### src/rtl/cordic_pkg.sv
`timescale 1ns/1ps
`default_nettype none
// ============================================================================
//  Module   : cordic_pkg
//  Purpose  : Shared constants for the iterative CORDIC engine. Holds the
//             arctangent table, the mode encodings, the quadrant angle, the
//             quadrant codes and the FSM state encodings.
//  Revision : 1.0  initial release
// ============================================================================
package cordic_pkg;

    // Number of entries in the arctangent table (max micro-rotations).
    localparam int ATAN_N = 24;

    // Width of the iteration index / counter (covers 0..ATAN_N).
    localparam int IDX_W = 5;

    // round(atan(2^-i) * 2^31 / pi): binary angle where 2^32 is one full turn.
    localparam logic [31:0] ATAN_TAB32 [0:ATAN_N-1] = '{
        32'h2000_0000, 32'h12E4_051E, 32'h09FB_385B, 32'h0511_11D4,
        32'h028B_0D43, 32'h0145_D7E1, 32'h00A2_F61E, 32'h0051_7C55,
        32'h0028_BE53, 32'h0014_5F2F, 32'h000A_2F98, 32'h0005_17CC,
        32'h0002_8BE6, 32'h0001_45F3, 32'h0000_A2FA, 32'h0000_517D,
        32'h0000_28BE, 32'h0000_145F, 32'h0000_0A30, 32'h0000_0518,
        32'h0000_028C, 32'h0000_0146, 32'h0000_00A3, 32'h0000_0051
    };

    // Per-transaction mode encodings.
    localparam logic MODE_ROT = 1'b0;
    localparam logic MODE_VEC = 1'b1;

    // +90 degrees as a 32-bit binary angle; narrowed to AW in the core.
    localparam logic [31:0] ANG90_32 = 32'h4000_0000;

    // Top two angle bits identifying the two obtuse quadrants.
    localparam logic [1:0] QUAD_POS_OBTUSE = 2'b01;   // (+90, +180)
    localparam logic [1:0] QUAD_NEG_OBTUSE = 2'b10;   // [-180, -90)

    // FSM state encodings.
    localparam logic [1:0] ST_IDLE = 2'd0;
    localparam logic [1:0] ST_RUN  = 2'd1;
    localparam logic [1:0] ST_DONE = 2'd2;

endpackage : cordic_pkg
`default_nettype wire

### src/rtl/cordic_atan_rom.sv
`timescale 1ns/1ps
`default_nettype none
// ============================================================================
//  Module   : cordic_atan_rom
//  Purpose  : Combinational arctangent lookup. Maps iteration index i to
//             atan(2^-i) as an AW-bit binary angle (+180 deg = 2^(AW-1)),
//             rounded to nearest. Indices beyond the table return 0.
//             AW must be in 2..32.
//  Revision : 1.0  initial release
// ============================================================================
module cordic_atan_rom
    import cordic_pkg::*;
#(
    parameter int AW = 20
) (
    input  logic [IDX_W-1:0] idx_i,
    output logic [AW-1:0]    atan_o
);

    localparam int SHIFT = 32 - AW;

    logic [31:0] w_raw;

    // Table fetch; out-of-range indices read as zero angle.
    always_comb begin
        w_raw = 32'd0;
        if (int'(idx_i) < ATAN_N) begin
            w_raw = ATAN_TAB32[idx_i];
        end
    end

    // Table entries are positive and far below 2^31, so a plain add of half
    // an output LSB before the shift gives round-to-nearest without overflow.
    generate
        if (SHIFT > 0) begin : g_round
            assign atan_o = AW'((w_raw + (32'd1 << (SHIFT - 1))) >> SHIFT);
        end else begin : g_exact
            assign atan_o = w_raw[AW-1:0];
        end
    endgenerate

endmodule : cordic_atan_rom
`default_nettype wire

### src/rtl/cordic_iter_engine.sv
`timescale 1ns/1ps
`default_nettype none
// ============================================================================
//  Module   : cordic_iter_engine
//  Purpose  : Iterative CORDIC core, one micro-rotation per clock.
//             Rotation mode rotates (x,y) by z; vectoring mode returns
//             magnitude (times gain K) and atan2(y,x). A quadrant
//             pre-rotation extends coverage to the full +/-180 deg range.
//             valid/ready handshakes on both sides; gain is not compensated.
//             Legal: 1 <= ITERS <= 24, ITERS <= DW, AW <= 32.
//  Revision : 1.0  initial release
// ============================================================================
module cordic_iter_engine
    import cordic_pkg::*;
#(
    parameter int DW    = 16,
    parameter int AW    = 20,
    parameter int ITERS = 16
) (
    input  logic                 clk,
    input  logic                 reset,
    input  logic                 in_valid,
    output logic                 in_ready,
    input  logic                 mode_in,
    input  logic signed [DW-1:0] x_in,
    input  logic signed [DW-1:0] y_in,
    input  logic signed [AW-1:0] z_in,
    output logic                 out_valid,
    input  logic                 out_ready,
    output logic signed [DW-1:0] x_out,
    output logic signed [DW-1:0] y_out,
    output logic signed [AW-1:0] z_out
);

    // Two guard bits keep K*sqrt(2)*full-scale inside the datapath.
    localparam int XW = DW + 2;

    localparam logic [AW-1:0]          ANG90   = AW'(ANG90_32 >> (32 - AW));
    localparam logic [IDX_W-1:0]       LAST    = IDX_W'(ITERS - 1);
    localparam logic signed [XW-1:0]   SAT_MAX = {3'b000, {(DW-1){1'b1}}};
    localparam logic signed [XW-1:0]   SAT_MIN = {3'b111, {(DW-1){1'b0}}};

    logic [1:0]              state_q, state_d;
    logic                    mode_q;
    logic [IDX_W-1:0]        cnt_q;
    logic signed [XW-1:0]    x_q, y_q;
    logic [AW-1:0]           z_q;
    logic signed [DW-1:0]    x_out_q, y_out_q;
    logic [AW-1:0]           z_out_q;

    logic signed [XW-1:0]    x_ext, y_ext;
    logic signed [XW-1:0]    pre_x, pre_y;
    logic [AW-1:0]           pre_z;
    logic signed [XW-1:0]    x_sh, y_sh;
    logic signed [XW-1:0]    x_nxt, y_nxt;
    logic [AW-1:0]           z_nxt;
    logic [AW-1:0]           atan_i;
    logic                    d_pos;

    function automatic logic signed [DW-1:0] sat(input logic signed [XW-1:0] v);
        if (v > SAT_MAX) begin
            return SAT_MAX[DW-1:0];
        end else if (v < SAT_MIN) begin
            return SAT_MIN[DW-1:0];
        end
        return v[DW-1:0];
    endfunction

    cordic_atan_rom #(
        .AW (AW)
    ) u_atan_rom (
        .idx_i  (cnt_q),
        .atan_o (atan_i)
    );

    assign x_ext = {{2{x_in[DW-1]}}, x_in};
    assign y_ext = {{2{y_in[DW-1]}}, y_in};

    // Quadrant pre-rotation: folds the operand into the +/-90 deg convergence range.
    always_comb begin
        pre_x = x_ext;
        pre_y = y_ext;
        pre_z = z_in;
        if (mode_in == MODE_ROT) begin
            case (z_in[AW-1 -: 2])
                QUAD_POS_OBTUSE: begin
                    pre_x = -y_ext;
                    pre_y = x_ext;
                    pre_z = z_in - ANG90;
                end
                QUAD_NEG_OBTUSE: begin
                    pre_x = y_ext;
                    pre_y = -x_ext;
                    pre_z = z_in + ANG90;
                end
                default: ;
            endcase
        end else begin
            pre_z = '0;
            if (x_in[DW-1]) begin
                if (!y_in[DW-1]) begin
                    pre_x = y_ext;
                    pre_y = -x_ext;
                    pre_z = ANG90;
                end else begin
                    pre_x = -y_ext;
                    pre_y = x_ext;
                    pre_z = -ANG90;
                end
            end
        end
    end

    // One shift-add micro-rotation; direction driven by z sign or y sign.
    always_comb begin
        x_sh  = x_q >>> cnt_q;
        y_sh  = y_q >>> cnt_q;
        d_pos = (mode_q == MODE_ROT) ? !z_q[AW-1] : y_q[XW-1];
        if (d_pos) begin
            x_nxt = x_q - y_sh;
            y_nxt = y_q + x_sh;
            z_nxt = z_q - atan_i;
        end else begin
            x_nxt = x_q + y_sh;
            y_nxt = y_q - x_sh;
            z_nxt = z_q + atan_i;
        end
    end

    // FSM state register.
    always_ff @(posedge clk) begin
        if (reset) begin
            state_q <= ST_IDLE;
        end else begin
            state_q <= state_d;
        end
    end

    // FSM next-state logic.
    always_comb begin
        state_d = state_q;
        case (state_q)
            ST_IDLE: if (in_valid)      state_d = ST_RUN;
            ST_RUN:  if (cnt_q == LAST) state_d = ST_DONE;
            ST_DONE: if (out_ready)     state_d = ST_IDLE;
            default:                    state_d = ST_IDLE;
        endcase
    end

    // FSM outputs: handshake flags decoded from the state.
    always_comb begin
        in_ready  = (state_q == ST_IDLE);
        out_valid = (state_q == ST_DONE);
    end

    // Datapath: load on accept, iterate in RUN, capture saturated result on the last step.
    always_ff @(posedge clk) begin
        if (reset) begin
            mode_q  <= MODE_ROT;
            cnt_q   <= '0;
            x_q     <= '0;
            y_q     <= '0;
            z_q     <= '0;
            x_out_q <= '0;
            y_out_q <= '0;
            z_out_q <= '0;
        end else begin
            case (state_q)
                ST_IDLE: begin
                    if (in_valid) begin
                        mode_q <= mode_in;
                        x_q    <= pre_x;
                        y_q    <= pre_y;
                        z_q    <= pre_z;
                        cnt_q  <= '0;
                    end
                end
                ST_RUN: begin
                    x_q   <= x_nxt;
                    y_q   <= y_nxt;
                    z_q   <= z_nxt;
                    cnt_q <= cnt_q + 1'b1;
                    if (cnt_q == LAST) begin
                        x_out_q <= sat(x_nxt);
                        y_out_q <= sat(y_nxt);
                        z_out_q <= z_nxt;
                    end
                end
                default: ;
            endcase
        end
    end

    assign x_out = x_out_q;
    assign y_out = y_out_q;
    assign z_out = z_out_q;

endmodule : cordic_iter_engine
`default_nettype wire
### config.mk
export PLATFORM = ihp-sg13g2
export DESIGN_NAME = cordic_iter_engine
export DESIGN_NICKNAME = d
export VERILOG_FILES = /design/src/rtl/cordic_pkg.sv /design/src/rtl/cordic_atan_rom.sv /design/src/rtl/cordic_iter_engine.sv
export SDC_FILE = /design/constraint.sdc
export NUM_CORES = 1
export LEC_CHECK = 0
export BUFFER_PORTS_ARGS = -buffer_cell sg13g2_buf_2
export CAP_MARGIN = 0
export CORE_MARGIN = 22
export CORE_UTILIZATION = 25
export DETAILED_ROUTE_END_ITERATION = 10
export GPL_TIMING_DRIVEN = 1
export SLEW_MARGIN = 20
export SYNTH_ARGS = -nofsm -noshare
export SYNTH_HDL_FRONTEND = slang
export SYNTH_SLANG_ARGS = --single-unit
### constraint.sdc
create_clock -name clk -period 3.3 [get_ports clk]
set_clock_uncertainty 0.1 [all_clocks]
set_input_delay 0 -clock clk [delete_from_list [all_inputs] [get_ports clk]]
set_output_delay 0 -clock clk [all_outputs]
set_load 0.03 [all_outputs]
==> results of run 1 <==
## power breakdown
| group | switching [W] | total [W] | internal, W |
|---|---|---|---|
| sequential | 0.0000991 | 0.00213 | 0.00203 |
| clock | 0.000749 | 0.00291 | 0.00216 |
| combinational | 0.00198 | 0.00352 | 0.00153 |
| total | 0.00283 | 0.00856 | 0.00573 |
## per-stage QoR
step,cell area [um^2],power (W),worst slack (ns),hold WS (ns)
3_5_place_dp,31400,0.00530,-0.279,0.119
3_3_place_gp,31400,0.00527,-0.221,0.114
4_1_cts,34800,0.00838,-0.122,0.0239
2_1_floorplan,28700,0.00429,-0.0839,0.0398
6_report,35500,0.00856,-0.280,0.0273
5_1_grt,35500,0.00898,-0.394,0.0584
## worst min path at each step
stage                 endpoint  slack [ns]  depth (start not counted)
floorplan           state_q[1]        0.04                          2
global placement     y_out[15]        0.11                          2
detailed placement     x_q[15]        0.12                          2
CTS                    y_q[12]        0.02                          5
global route           y_q[12]        0.06                          5
finish                 y_q[12]        0.03                          5
## kinds of logic (layout without fill, tap and decap cells)
group / count (synthesis) / in the layout / synth area share (%)
AND/OR/NAND/NOR: 870 / 870 / 26.7
AO/OA/AOI/OAI: 640 / 640 / 23.3
buffers and inverters: 392 / 918 / 12.0
XOR/XNOR: 166 / 166 / 8.66
flip-flops: 116 / 116 / 20.4
multiplexers: 100 / 100 / 8.90
other: 1 / 116 / 0.0261
## tightest hold or removal path, delay by kind of cell
| kind | cells | cell delay [ns] |
|---|---|---|
| buffers and inverters | 1 | 0.08 |
| AOI/OAI and AO/OA | 4 | 0.28 |
## sequential cells by signal (all words and copies together) (netlist names)
name and count:
mode_q 1, z_q 20, z_out 20, y_out 16, cnt_q 5, y_q 18, state_q 2, x_q 18
x_out 16
## final cells by class
class / count / area share (%)
clock buffers: 49 / 6.27
clock inverters: 12 / 0.184
inverters: 71 / 1.11
multi-input cells: 1776 / 54.4
flip-flops and latches: 116 / 16.1
tie cells: 116 / 2.37
repair buffers: 786 / 19.6
## metal layers
metal	track usage (%)	up-vias	routed length (um)
Metal1	-	9154	-
Metal2	18.3	8469	41400
Metal3	10.5	764	32500
Metal4	0.706	20	6540
Metal5	0	-	104
## what timing repair did
item	CTS	global route
pin swaps	59	85
setup buffers	42	36
cloned	0	0
hold buffers	21	0
gates resized for setup	77	96
setup endpoints to repair	53	71
endpoints found under the hold margin	45	0
## layout by cell type (no fill, tap or decap), types with 41 or more instances in the layout
master / count
inv_1: 79
nand2_1: 202
buf_16: 52
a22oi_1: 63
buf_2: 177
xnor2_1: 131
nor3_1: 66
mux2_1: 62
nand2b_1: 46
buf_1: 536
nor2_1: 233
a21oi_2: 57
a21oi_1: 187
a221oi_1: 61
nand3_1: 72
tiehi: 116
dfrbpq_1: 108
o21ai_1: 230
and2_1: 41
==> impl_metrics.tcl, run 1 <==
set metrics [dict create \
    fp.dieArea_um2 143000 \
    clk_path_buf_depth 3 \
    reg2reg_slack_ns -0.28 \
    track_usage_pct 7.15 \
    multi_input_area_um2 19300 \
    netlist_top_cells_count "nor2_1 (240), o21ai_1 (230), a21oi_1 (229)" \
    num_vias 18400 \
    h-tree-depth 5 \
    grt_pass1_vias 17600 \
    finalHoldViolCount 0 \
    antenna_cells 0 \
    hp-class "in2reg" \
    fin_util_pct 32.0 \
    numCtsBuffers 49 \
    cp-end-kind "flip-flop" \
    io_buffer_count 110 \
    cts_sinks 116 \
    ff_latch_area_um2 5700 \
    max_clock_freq_ghz 0.279 \
    clock_latency_ns 0.29 \
    tns_ns -8.39 \
    grt_pass1_wl_mm 121 \
    critPathKind "reg2reg" \
    outcome "finished with violations" \
    synthTopCellsByArea "dfrbpq_1 (20%), o21ai_1 (7.5%), a21oi_1 (7.5%)" \
    finalNonFillerCells 2926 \
    cts_tree "done" \
    cpLargestDelayFamily "simple AND/OR/NAND/NOR gates" \
    required_ns 3.36 \
    ys_seq_elements 116 \
    violations "fanout limit, setup timing" \
    core_um2 111000 \
    ys_seq_area_share_pct 20.4 \
    layout-drive-gt1-share_pct 14.1 \
    cts_root_buffer "buf_16" \
    rr_worst_depth 25 \
    cp_num_buf_inv 7 \
    regToRegEndpoint "x_out[2]" \
    hold_start "y_in[12]" \
    antenna_found_initial 0 \
    slew_viol_final 0 \
    wl_per_cell_um 27.6 \
    drc 0 \
    dr.first_iter.drc_count 1286 \
    start_kind "flip-flop" \
    synth_area_per_cell_um2 12.2 \
    dp_hpwl_mm 64.7 \
    nets 2973 \
    initial_utilization_pct 25.1 \
    rsz0062_at_grt "yes" \
    place_inst 2775 \
    grt_overflow 0 \
    maxCapViolations 0 \
    drv_fanout 1 \
    p_per_area_nw_per_um2 241 \
    fillers 7463 \
    layout_setup_ws_ns -0.280 \
    rows 88 \
    max-slew-margin-rel_pct 80.7 \
    crit_path_top_delay_cell "or4_1" \
    slowest_delay_ns 0.29 \
    first_pass_iters 5 \
    synth.cell_area_um2 27800 \
    clkTransAtPathRegs_ns 0.02 \
    worst-path-stages 25 \
    finalCritPeriodShare_pct 108 \
    regToRegStartpoint "cnt_q[1]" \
    dominantRegCellSynth "dfrbpq_1" \
    yosysMostFrequentCell "nor2_1" \
    final_antenna_net_count 0 \
    setup_viol 41 \
    synth.distinct_cells 39 \
    syn_inst 2285 \
    worst_pin_slew_ns 0.485 \
    yosysWarnings 1 \
    gp_congestion 0.518 \
    power.leakage_nw 4900 \
    syn2layout_area_growth_pct 27.5 \
    finalCriticalPeriod_ns 3.58 \
    endpoint "x_out[2]" \
    io_pins 111 \
    yosysTopAreaCellShare_pct 20.4 \
    synth_top_cell_by_area "dfrbpq_1" \
    via_per_inst 6.29 \
    crit_start "cnt_q[1]" \
    taps 0 \
    critPathArrivalTime_ns 3.65 \
    die_x_um 378 \
    wl_mm 80.6 \
    cp_max_fo 8 \
    peakVddDrop_mv 4.47 \
    grt_max_degree 17 \
    die_y_um 378 \
]
No activity file was read; power rests on OpenSTA's default activity.
==> inputs of run 2 (changes only) <==
CORE_ASPECT_RATIO = 0.8   (was not set)
==> impl_metrics.tcl, run 2 (same netlist as run 1, synthesis figures left out) <==
set metrics [dict create \
    num_vias 18400 \
    gp_congestion 0.528 \
    timing.hold.ws_ns 0.0585 \
    regToRegStartpoint "cnt_q[1]" \
    finalHoldViolCount 0 \
    die_x_um 417 \
    via_per_inst 6.22 \
    critPathKind "reg2reg" \
    dr.first_iter.drc_count 1146 \
    p_total_w 0.00863 \
    wl_mm 82.3 \
    grt_pass1_vias 17800 \
    rsz0062_at_grt "yes" \
    p_sw_w 0.00288 \
    antenna_cells 0 \
    io_buffer_count 110 \
    p_per_area_nw_per_um2 243 \
    cts_sinks 116 \
    numCtsBuffers 49 \
    antenna_found_initial 0 \
    min_path_cells 5 \
    finalCritPeriodShare_pct 107 \
    power.leakage_nw 4830 \
    core_um2 110000 \
    first_pass_iters 5 \
    wl_per_cell_um 27.8 \
    layout_commonest_cell "buf_1" \
    grt_overflow 0 \
    worst_pin_slew_ns 0.418 \
    final_antenna_net_count 0 \
    start_kind "flip-flop" \
    switching_share_pct 33.4 \
    final_cell_mix "buf_1 (562), nor2_1 (233), o21ai_1 (230)" \
    clock_latency_ns 0.30 \
    slew_viol_final 0 \
    power_frac_clock_pct 34.1 \
    seqPwrFrac_pct 24.7 \
    grt_pass1_wl_mm 123 \
    layout-drive-gt1-share_pct 13.3 \
    cp-end-kind "flip-flop" \
    multi_input_area_um2 19300 \
    rows 78 \
    regToRegEndpoint "y_out[13]" \
    place_inst 2786 \
    outcome "finished with violations" \
    drv_fanout 1 \
    rr_worst_depth 24 \
    worstHoldEndpoint "y_q[13]" \
    cp_max_fo 8 \
    required_ns 3.38 \
    ff_latch_area_um2 5690 \
    dp_hpwl_mm 66.1 \
    clk_path_buf_depth 3 \
    cts_root_buffer "buf_16" \
    max-slew-margin-rel_pct 83.3 \
    p_int_w 0.00575 \
    fin_util_pct 32.3 \
    hp-class "in2reg" \
    fp.dieArea_um2 143000 \
    cts_tree "done" \
    die_y_um 342 \
    clkTransAtPathRegs_ns 0.02 \
    taps 0 \
    layout_setup_ws_ns -0.215 \
    peakVddDrop_mv 8.18 \
    grt_max_degree 17 \
    max_clock_freq_ghz 0.285 \
    io_pins 111 \
    critPathArrivalTime_ns 3.59 \
    violations "fanout limit, setup timing" \
    h-tree-depth 5 \
    track_usage_pct 7.33 \
    fillers 7446 \
    maxCapViolations 0 \
    finalCriticalPeriod_ns 3.51 \
    drc 0 \
    initial_utilization_pct 25.3 \
    post-place-ws_ns -0.288 \
    combPwrFrac_pct 41.2 \
    hold_start "y_in[13]" \
    nets 3003 \
    syn2layout_area_growth_pct 27.6 \
    reg2reg_slack_ns -0.21 \
    finalNonFillerCells 2957 \
    setup_viol 53 \
]
-- run 2: through the flow --
stage	setup TNS (ns)	area, um^2
after floorplan	-0.878	28700
after global placement	-5.84	31500
after detailed placement	-9.26	31500
after CTS	-1.85	35000
after global routing	-17.72	35500
final	-8.18	35500
-- run 2: final cells by class --
cell class              instances  area share [%]
flip-flops and latches        116            16.0
clock inverters                12           0.184
repair buffers                816            19.7
clock buffers                  50            6.28
inverters                      71            1.10
tie cells                     116            2.37
multi-input cells            1776            54.3
-- run 2: layer usage --
metal | share of wire (%) | wire (um) | vias up | track usage, %
Metal5 | 0.10 | 86 | - | 0
Metal4 | 5.1 | 4190 | 14 | 0.200
Metal3 | 46 | 37900 | 648 | 12.4
Metal2 | 49 | 40200 | 8526 | 17.2
Metal1 | - | - | 9208 | -
-- run 2: worst max-delay path by stage --
stage                     cells after the start      from   endpoint  slack [ns]
after floorplan                              25  cnt_q[1]   y_out[5]       -0.08
after global placement                       24  cnt_q[1]   y_out[4]       -0.21
after detailed placement                     22  cnt_q[1]  y_out[13]       -0.29
after CTS                                    24  cnt_q[1]   y_out[5]       -0.08
after global routing                         25  cnt_q[1]  y_out[13]       -0.37
final                                        24  cnt_q[1]  y_out[13]       -0.21
-- run 2: repair_timing --
| item | in CTS | in global routing |
|---|---|---|
| endpoints found under the hold margin | 24 | 0 |
| hold buffers | 27 | 0 |
| gates resized for setup | 62 | 68 |
| setup buffers | 61 | 30 |
| pin swaps | 50 | 84 |
| endpoints found under the setup margin | 50 | 69 |
-- run 2: critical path, cell delays in order (launching register included) --
cell      delay (ns)
dfrbpq_2        0.23
buf_8           0.11
buf_8           0.08
nor2_2          0.09
mux2_1          0.18
mux2_1          0.14
o21ai_1         0.16
a21oi_2         0.12
nor4_2          0.15
buf_2           0.13
mux2_1          0.17
nand4_1         0.10
nor3_2          0.07
a221oi_1        0.23
and4_2          0.26
nor4_2          0.06
nor4_2          0.15
buf_2           0.13
or2_1           0.09
nand4_1         0.17
nand3_1         0.10
buf_4           0.13
buf_8           0.08
nand3b_1        0.09
a21oi_2         0.06
-- run 2: power groups by stage --
stage	Combinational [W]	Sequential, W	Clock, W
6_report	0.00356	0.00213	0.00294
5_1_grt	0.00387	0.00214	0.00303
4_1_cts	0.00335	0.00213	0.00295
3_5_place_dp	0.00318	0.00214	0
3_3_place_gp	0.00315	0.00214	0
2_1_floorplan	0.00223	0.00206	0
==> inputs of run 3 (changes only) <==
PLACE_DENSITY = 0.44   (was not set)
==> impl_metrics.tcl, run 3 (same netlist as run 1, synthesis figures left out) <==
set metrics [dict create \
    place_inst 2804 \
    p_per_area_nw_per_um2 246 \
    h-tree-depth 5 \
    io_buffer_count 110 \
    p_sw_w 0.00294 \
    num_vias 18000 \
    layout_commonest_cell "buf_1" \
    grt_max_degree 17 \
    clk_path_buf_depth 3 \
    grt_overflow 0 \
    ff_latch_area_um2 5680 \
    multi_input_area_um2 19300 \
    cts_tree "done" \
    dp_hpwl_mm 73.5 \
    wl_mm 89.2 \
    crit_path_top_delay_cell "or4_1" \
    peakVddDrop_mv 8.55 \
    grt_pass1_vias 18100 \
    start_kind "flip-flop" \
    antenna_found_initial 0 \
    finalHoldViolCount 0 \
    cts_sinks 116 \
    final_antenna_net_count 0 \
    taps 0 \
    rows 78 \
    drv_fanout 1 \
    power_frac_clock_pct 33.5 \
    io_pins 111 \
    layout-drive-gt1-share_pct 14.0 \
    via_per_inst 6.09 \
    slowest_delay_ns 0.29 \
    cts_root_buffer "buf_16" \
    fp.dieArea_um2 143000 \
    required_ns 3.38 \
    antenna_cells 0 \
    track_usage_pct 7.95 \
    worst-path-stages 24 \
    die_x_um 417 \
    tns_ns -9.10 \
    max_clock_freq_ghz 0.278 \
    fillers 7634 \
    outcome "finished with violations" \
    path_cells "buf_1, inv_2, buf_8, mux2_1, mux2_1, o21ai_1, a21oi_2, or4_1, buf_2, or4_1, a21oi_2, nor3_2, o21ai_1, and4_2, nor4_2, nor4_2, buf_2, or2_1, nand4_1, a22oi_1, a21oi_2, buf_8, buf_16, a21oi_1" \
    first_pass_iters 5 \
    finalCritPeriodShare_pct 109 \
    clkTransAtPathRegs_ns 0.02 \
    maxCapViolations 0 \
    drc 0 \
    power.leakage_nw 4780 \
    wl_per_cell_um 30.2 \
    die_y_um 342 \
    combPwrFrac_pct 42.3 \
    dr.first_iter.drc_count 880 \
    critPathKind "reg2reg" \
    finalCriticalPeriod_ns 3.60 \
    min_path_cells 6 \
    cp-end-kind "flip-flop" \
    switching_share_pct 33.5 \
    syn2layout_area_growth_pct 28.0 \
    rsz0062_at_grt "yes" \
    finalNonFillerCells 2958 \
    p_int_w 0.00582 \
    seqPwrFrac_pct 24.2 \
    final_cell_mix "buf_1 (550), nor2_1 (232), o21ai_1 (230)" \
    numCtsBuffers 49 \
    layout_setup_ws_ns -0.302 \
    critPathArrivalTime_ns 3.68 \
    worst_pin_slew_ns 0.593 \
    cp_common_cell "a21oi_2" \
    grt_pass1_wl_mm 131 \
    max-slew-margin-rel_pct 76.3 \
    setup_viol 50 \
    core_um2 110000 \
    cpLargestDelayFamily "simple AND/OR/NAND/NOR gates" \
    nets 3005 \
    hp-class "in2reg" \
    post-place-ws_ns -0.395 \
    rr_worst_depth 24 \
    gp_congestion 0.506 \
    slew_viol_final 0 \
    timing.hold.ws_ns 0.0444 \
    violations "fanout limit, setup timing" \
    initial_utilization_pct 25.3 \
    cp_max_fo 8 \
    cp_num_buf_inv 7 \
    clock_latency_ns 0.32 \
    fin_util_pct 32.4 \
]
## run 3: worst register-to-register path: stages, from the launching register on
cell and delay (ns):
dfrbpq_2 0.25, buf_1 0.10, inv_2 0.04, buf_8 0.09, mux2_1 0.16, mux2_1 0.14, o21ai_1 0.15, a21oi_2 0.12
or4_1 0.29, buf_2 0.12, or4_1 0.24, a21oi_2 0.10, nor3_2 0.06, o21ai_1 0.13, and4_2 0.22, nor4_2 0.06
nor4_2 0.15, buf_2 0.14, or2_1 0.11, nand4_1 0.19, a22oi_1 0.16, a21oi_2 0.09, buf_8 0.10, buf_16 0.08
a21oi_1 0.06
## run 3: per-stage QoR
step | instance area [um^2] | total power, W
after floorplan | 28700 | 0.00429
after global placement | 31700 | 0.00540
after detailed placement | 31700 | 0.00545
after CTS | 35100 | 0.00860
after global routing | 35600 | 0.00923
final | 35600 | 0.00877
## run 3: routing by layer
| layer | track usage, % | routed length (um) | up-vias |
|---|---|---|---|
| Metal1 | - | - | 9221 |
| Metal5 | 0.0334 | 158 | - |
| Metal3 | 14.5 | 44100 | 441 |
| Metal2 | 17.3 | 41900 | 8360 |
| Metal4 | 0.233 | 3110 | 6 |
## run 3: power groups by stage
stage / clock network (W) / registers, W / logic, W
after detailed placement: 0 / 0.00214 / 0.00331
after floorplan: 0 / 0.00206 / 0.00223
after global routing: 0.00305 / 0.00214 / 0.00404
final: 0.00294 / 0.00213 / 0.00371
after CTS: 0.00297 / 0.00212 / 0.00351
after global placement: 0 / 0.00213 / 0.00327
## run 3: cell type report
type | count | share of cell area (%)
multi-input combinational | 1776 | 54.2
timing repair buffer | 818 | 20.0
sequential | 116 | 16.0
clock buffer | 49 | 6.24
tie | 116 | 2.36
inverter | 71 | 1.11
clock inverter | 12 | 0.183
## run 3: final timing paths
kind | startpoint | to | slack (ns)
max reg2reg | cnt_q[0] | y_out[4] | -0.30
min reg2reg | z_out[19] | z_out[19] | 0.19
max | cnt_q[0] | y_out[4] | -0.30
min | x_in[0] | x_q[0] | 0.04
## run 3: repair_timing
| item | 4_1_cts | 5_1_grt |
|---|---|---|
| hold buffers | 22 | 0 |
| resized for setup | 58 | 75 |
| setup buffers | 43 | 36 |
| setup endpoints to repair | 61 | 67 |
| hold endpoints to repair | 24 | 0 |
| pin swaps | 66 | 76 |
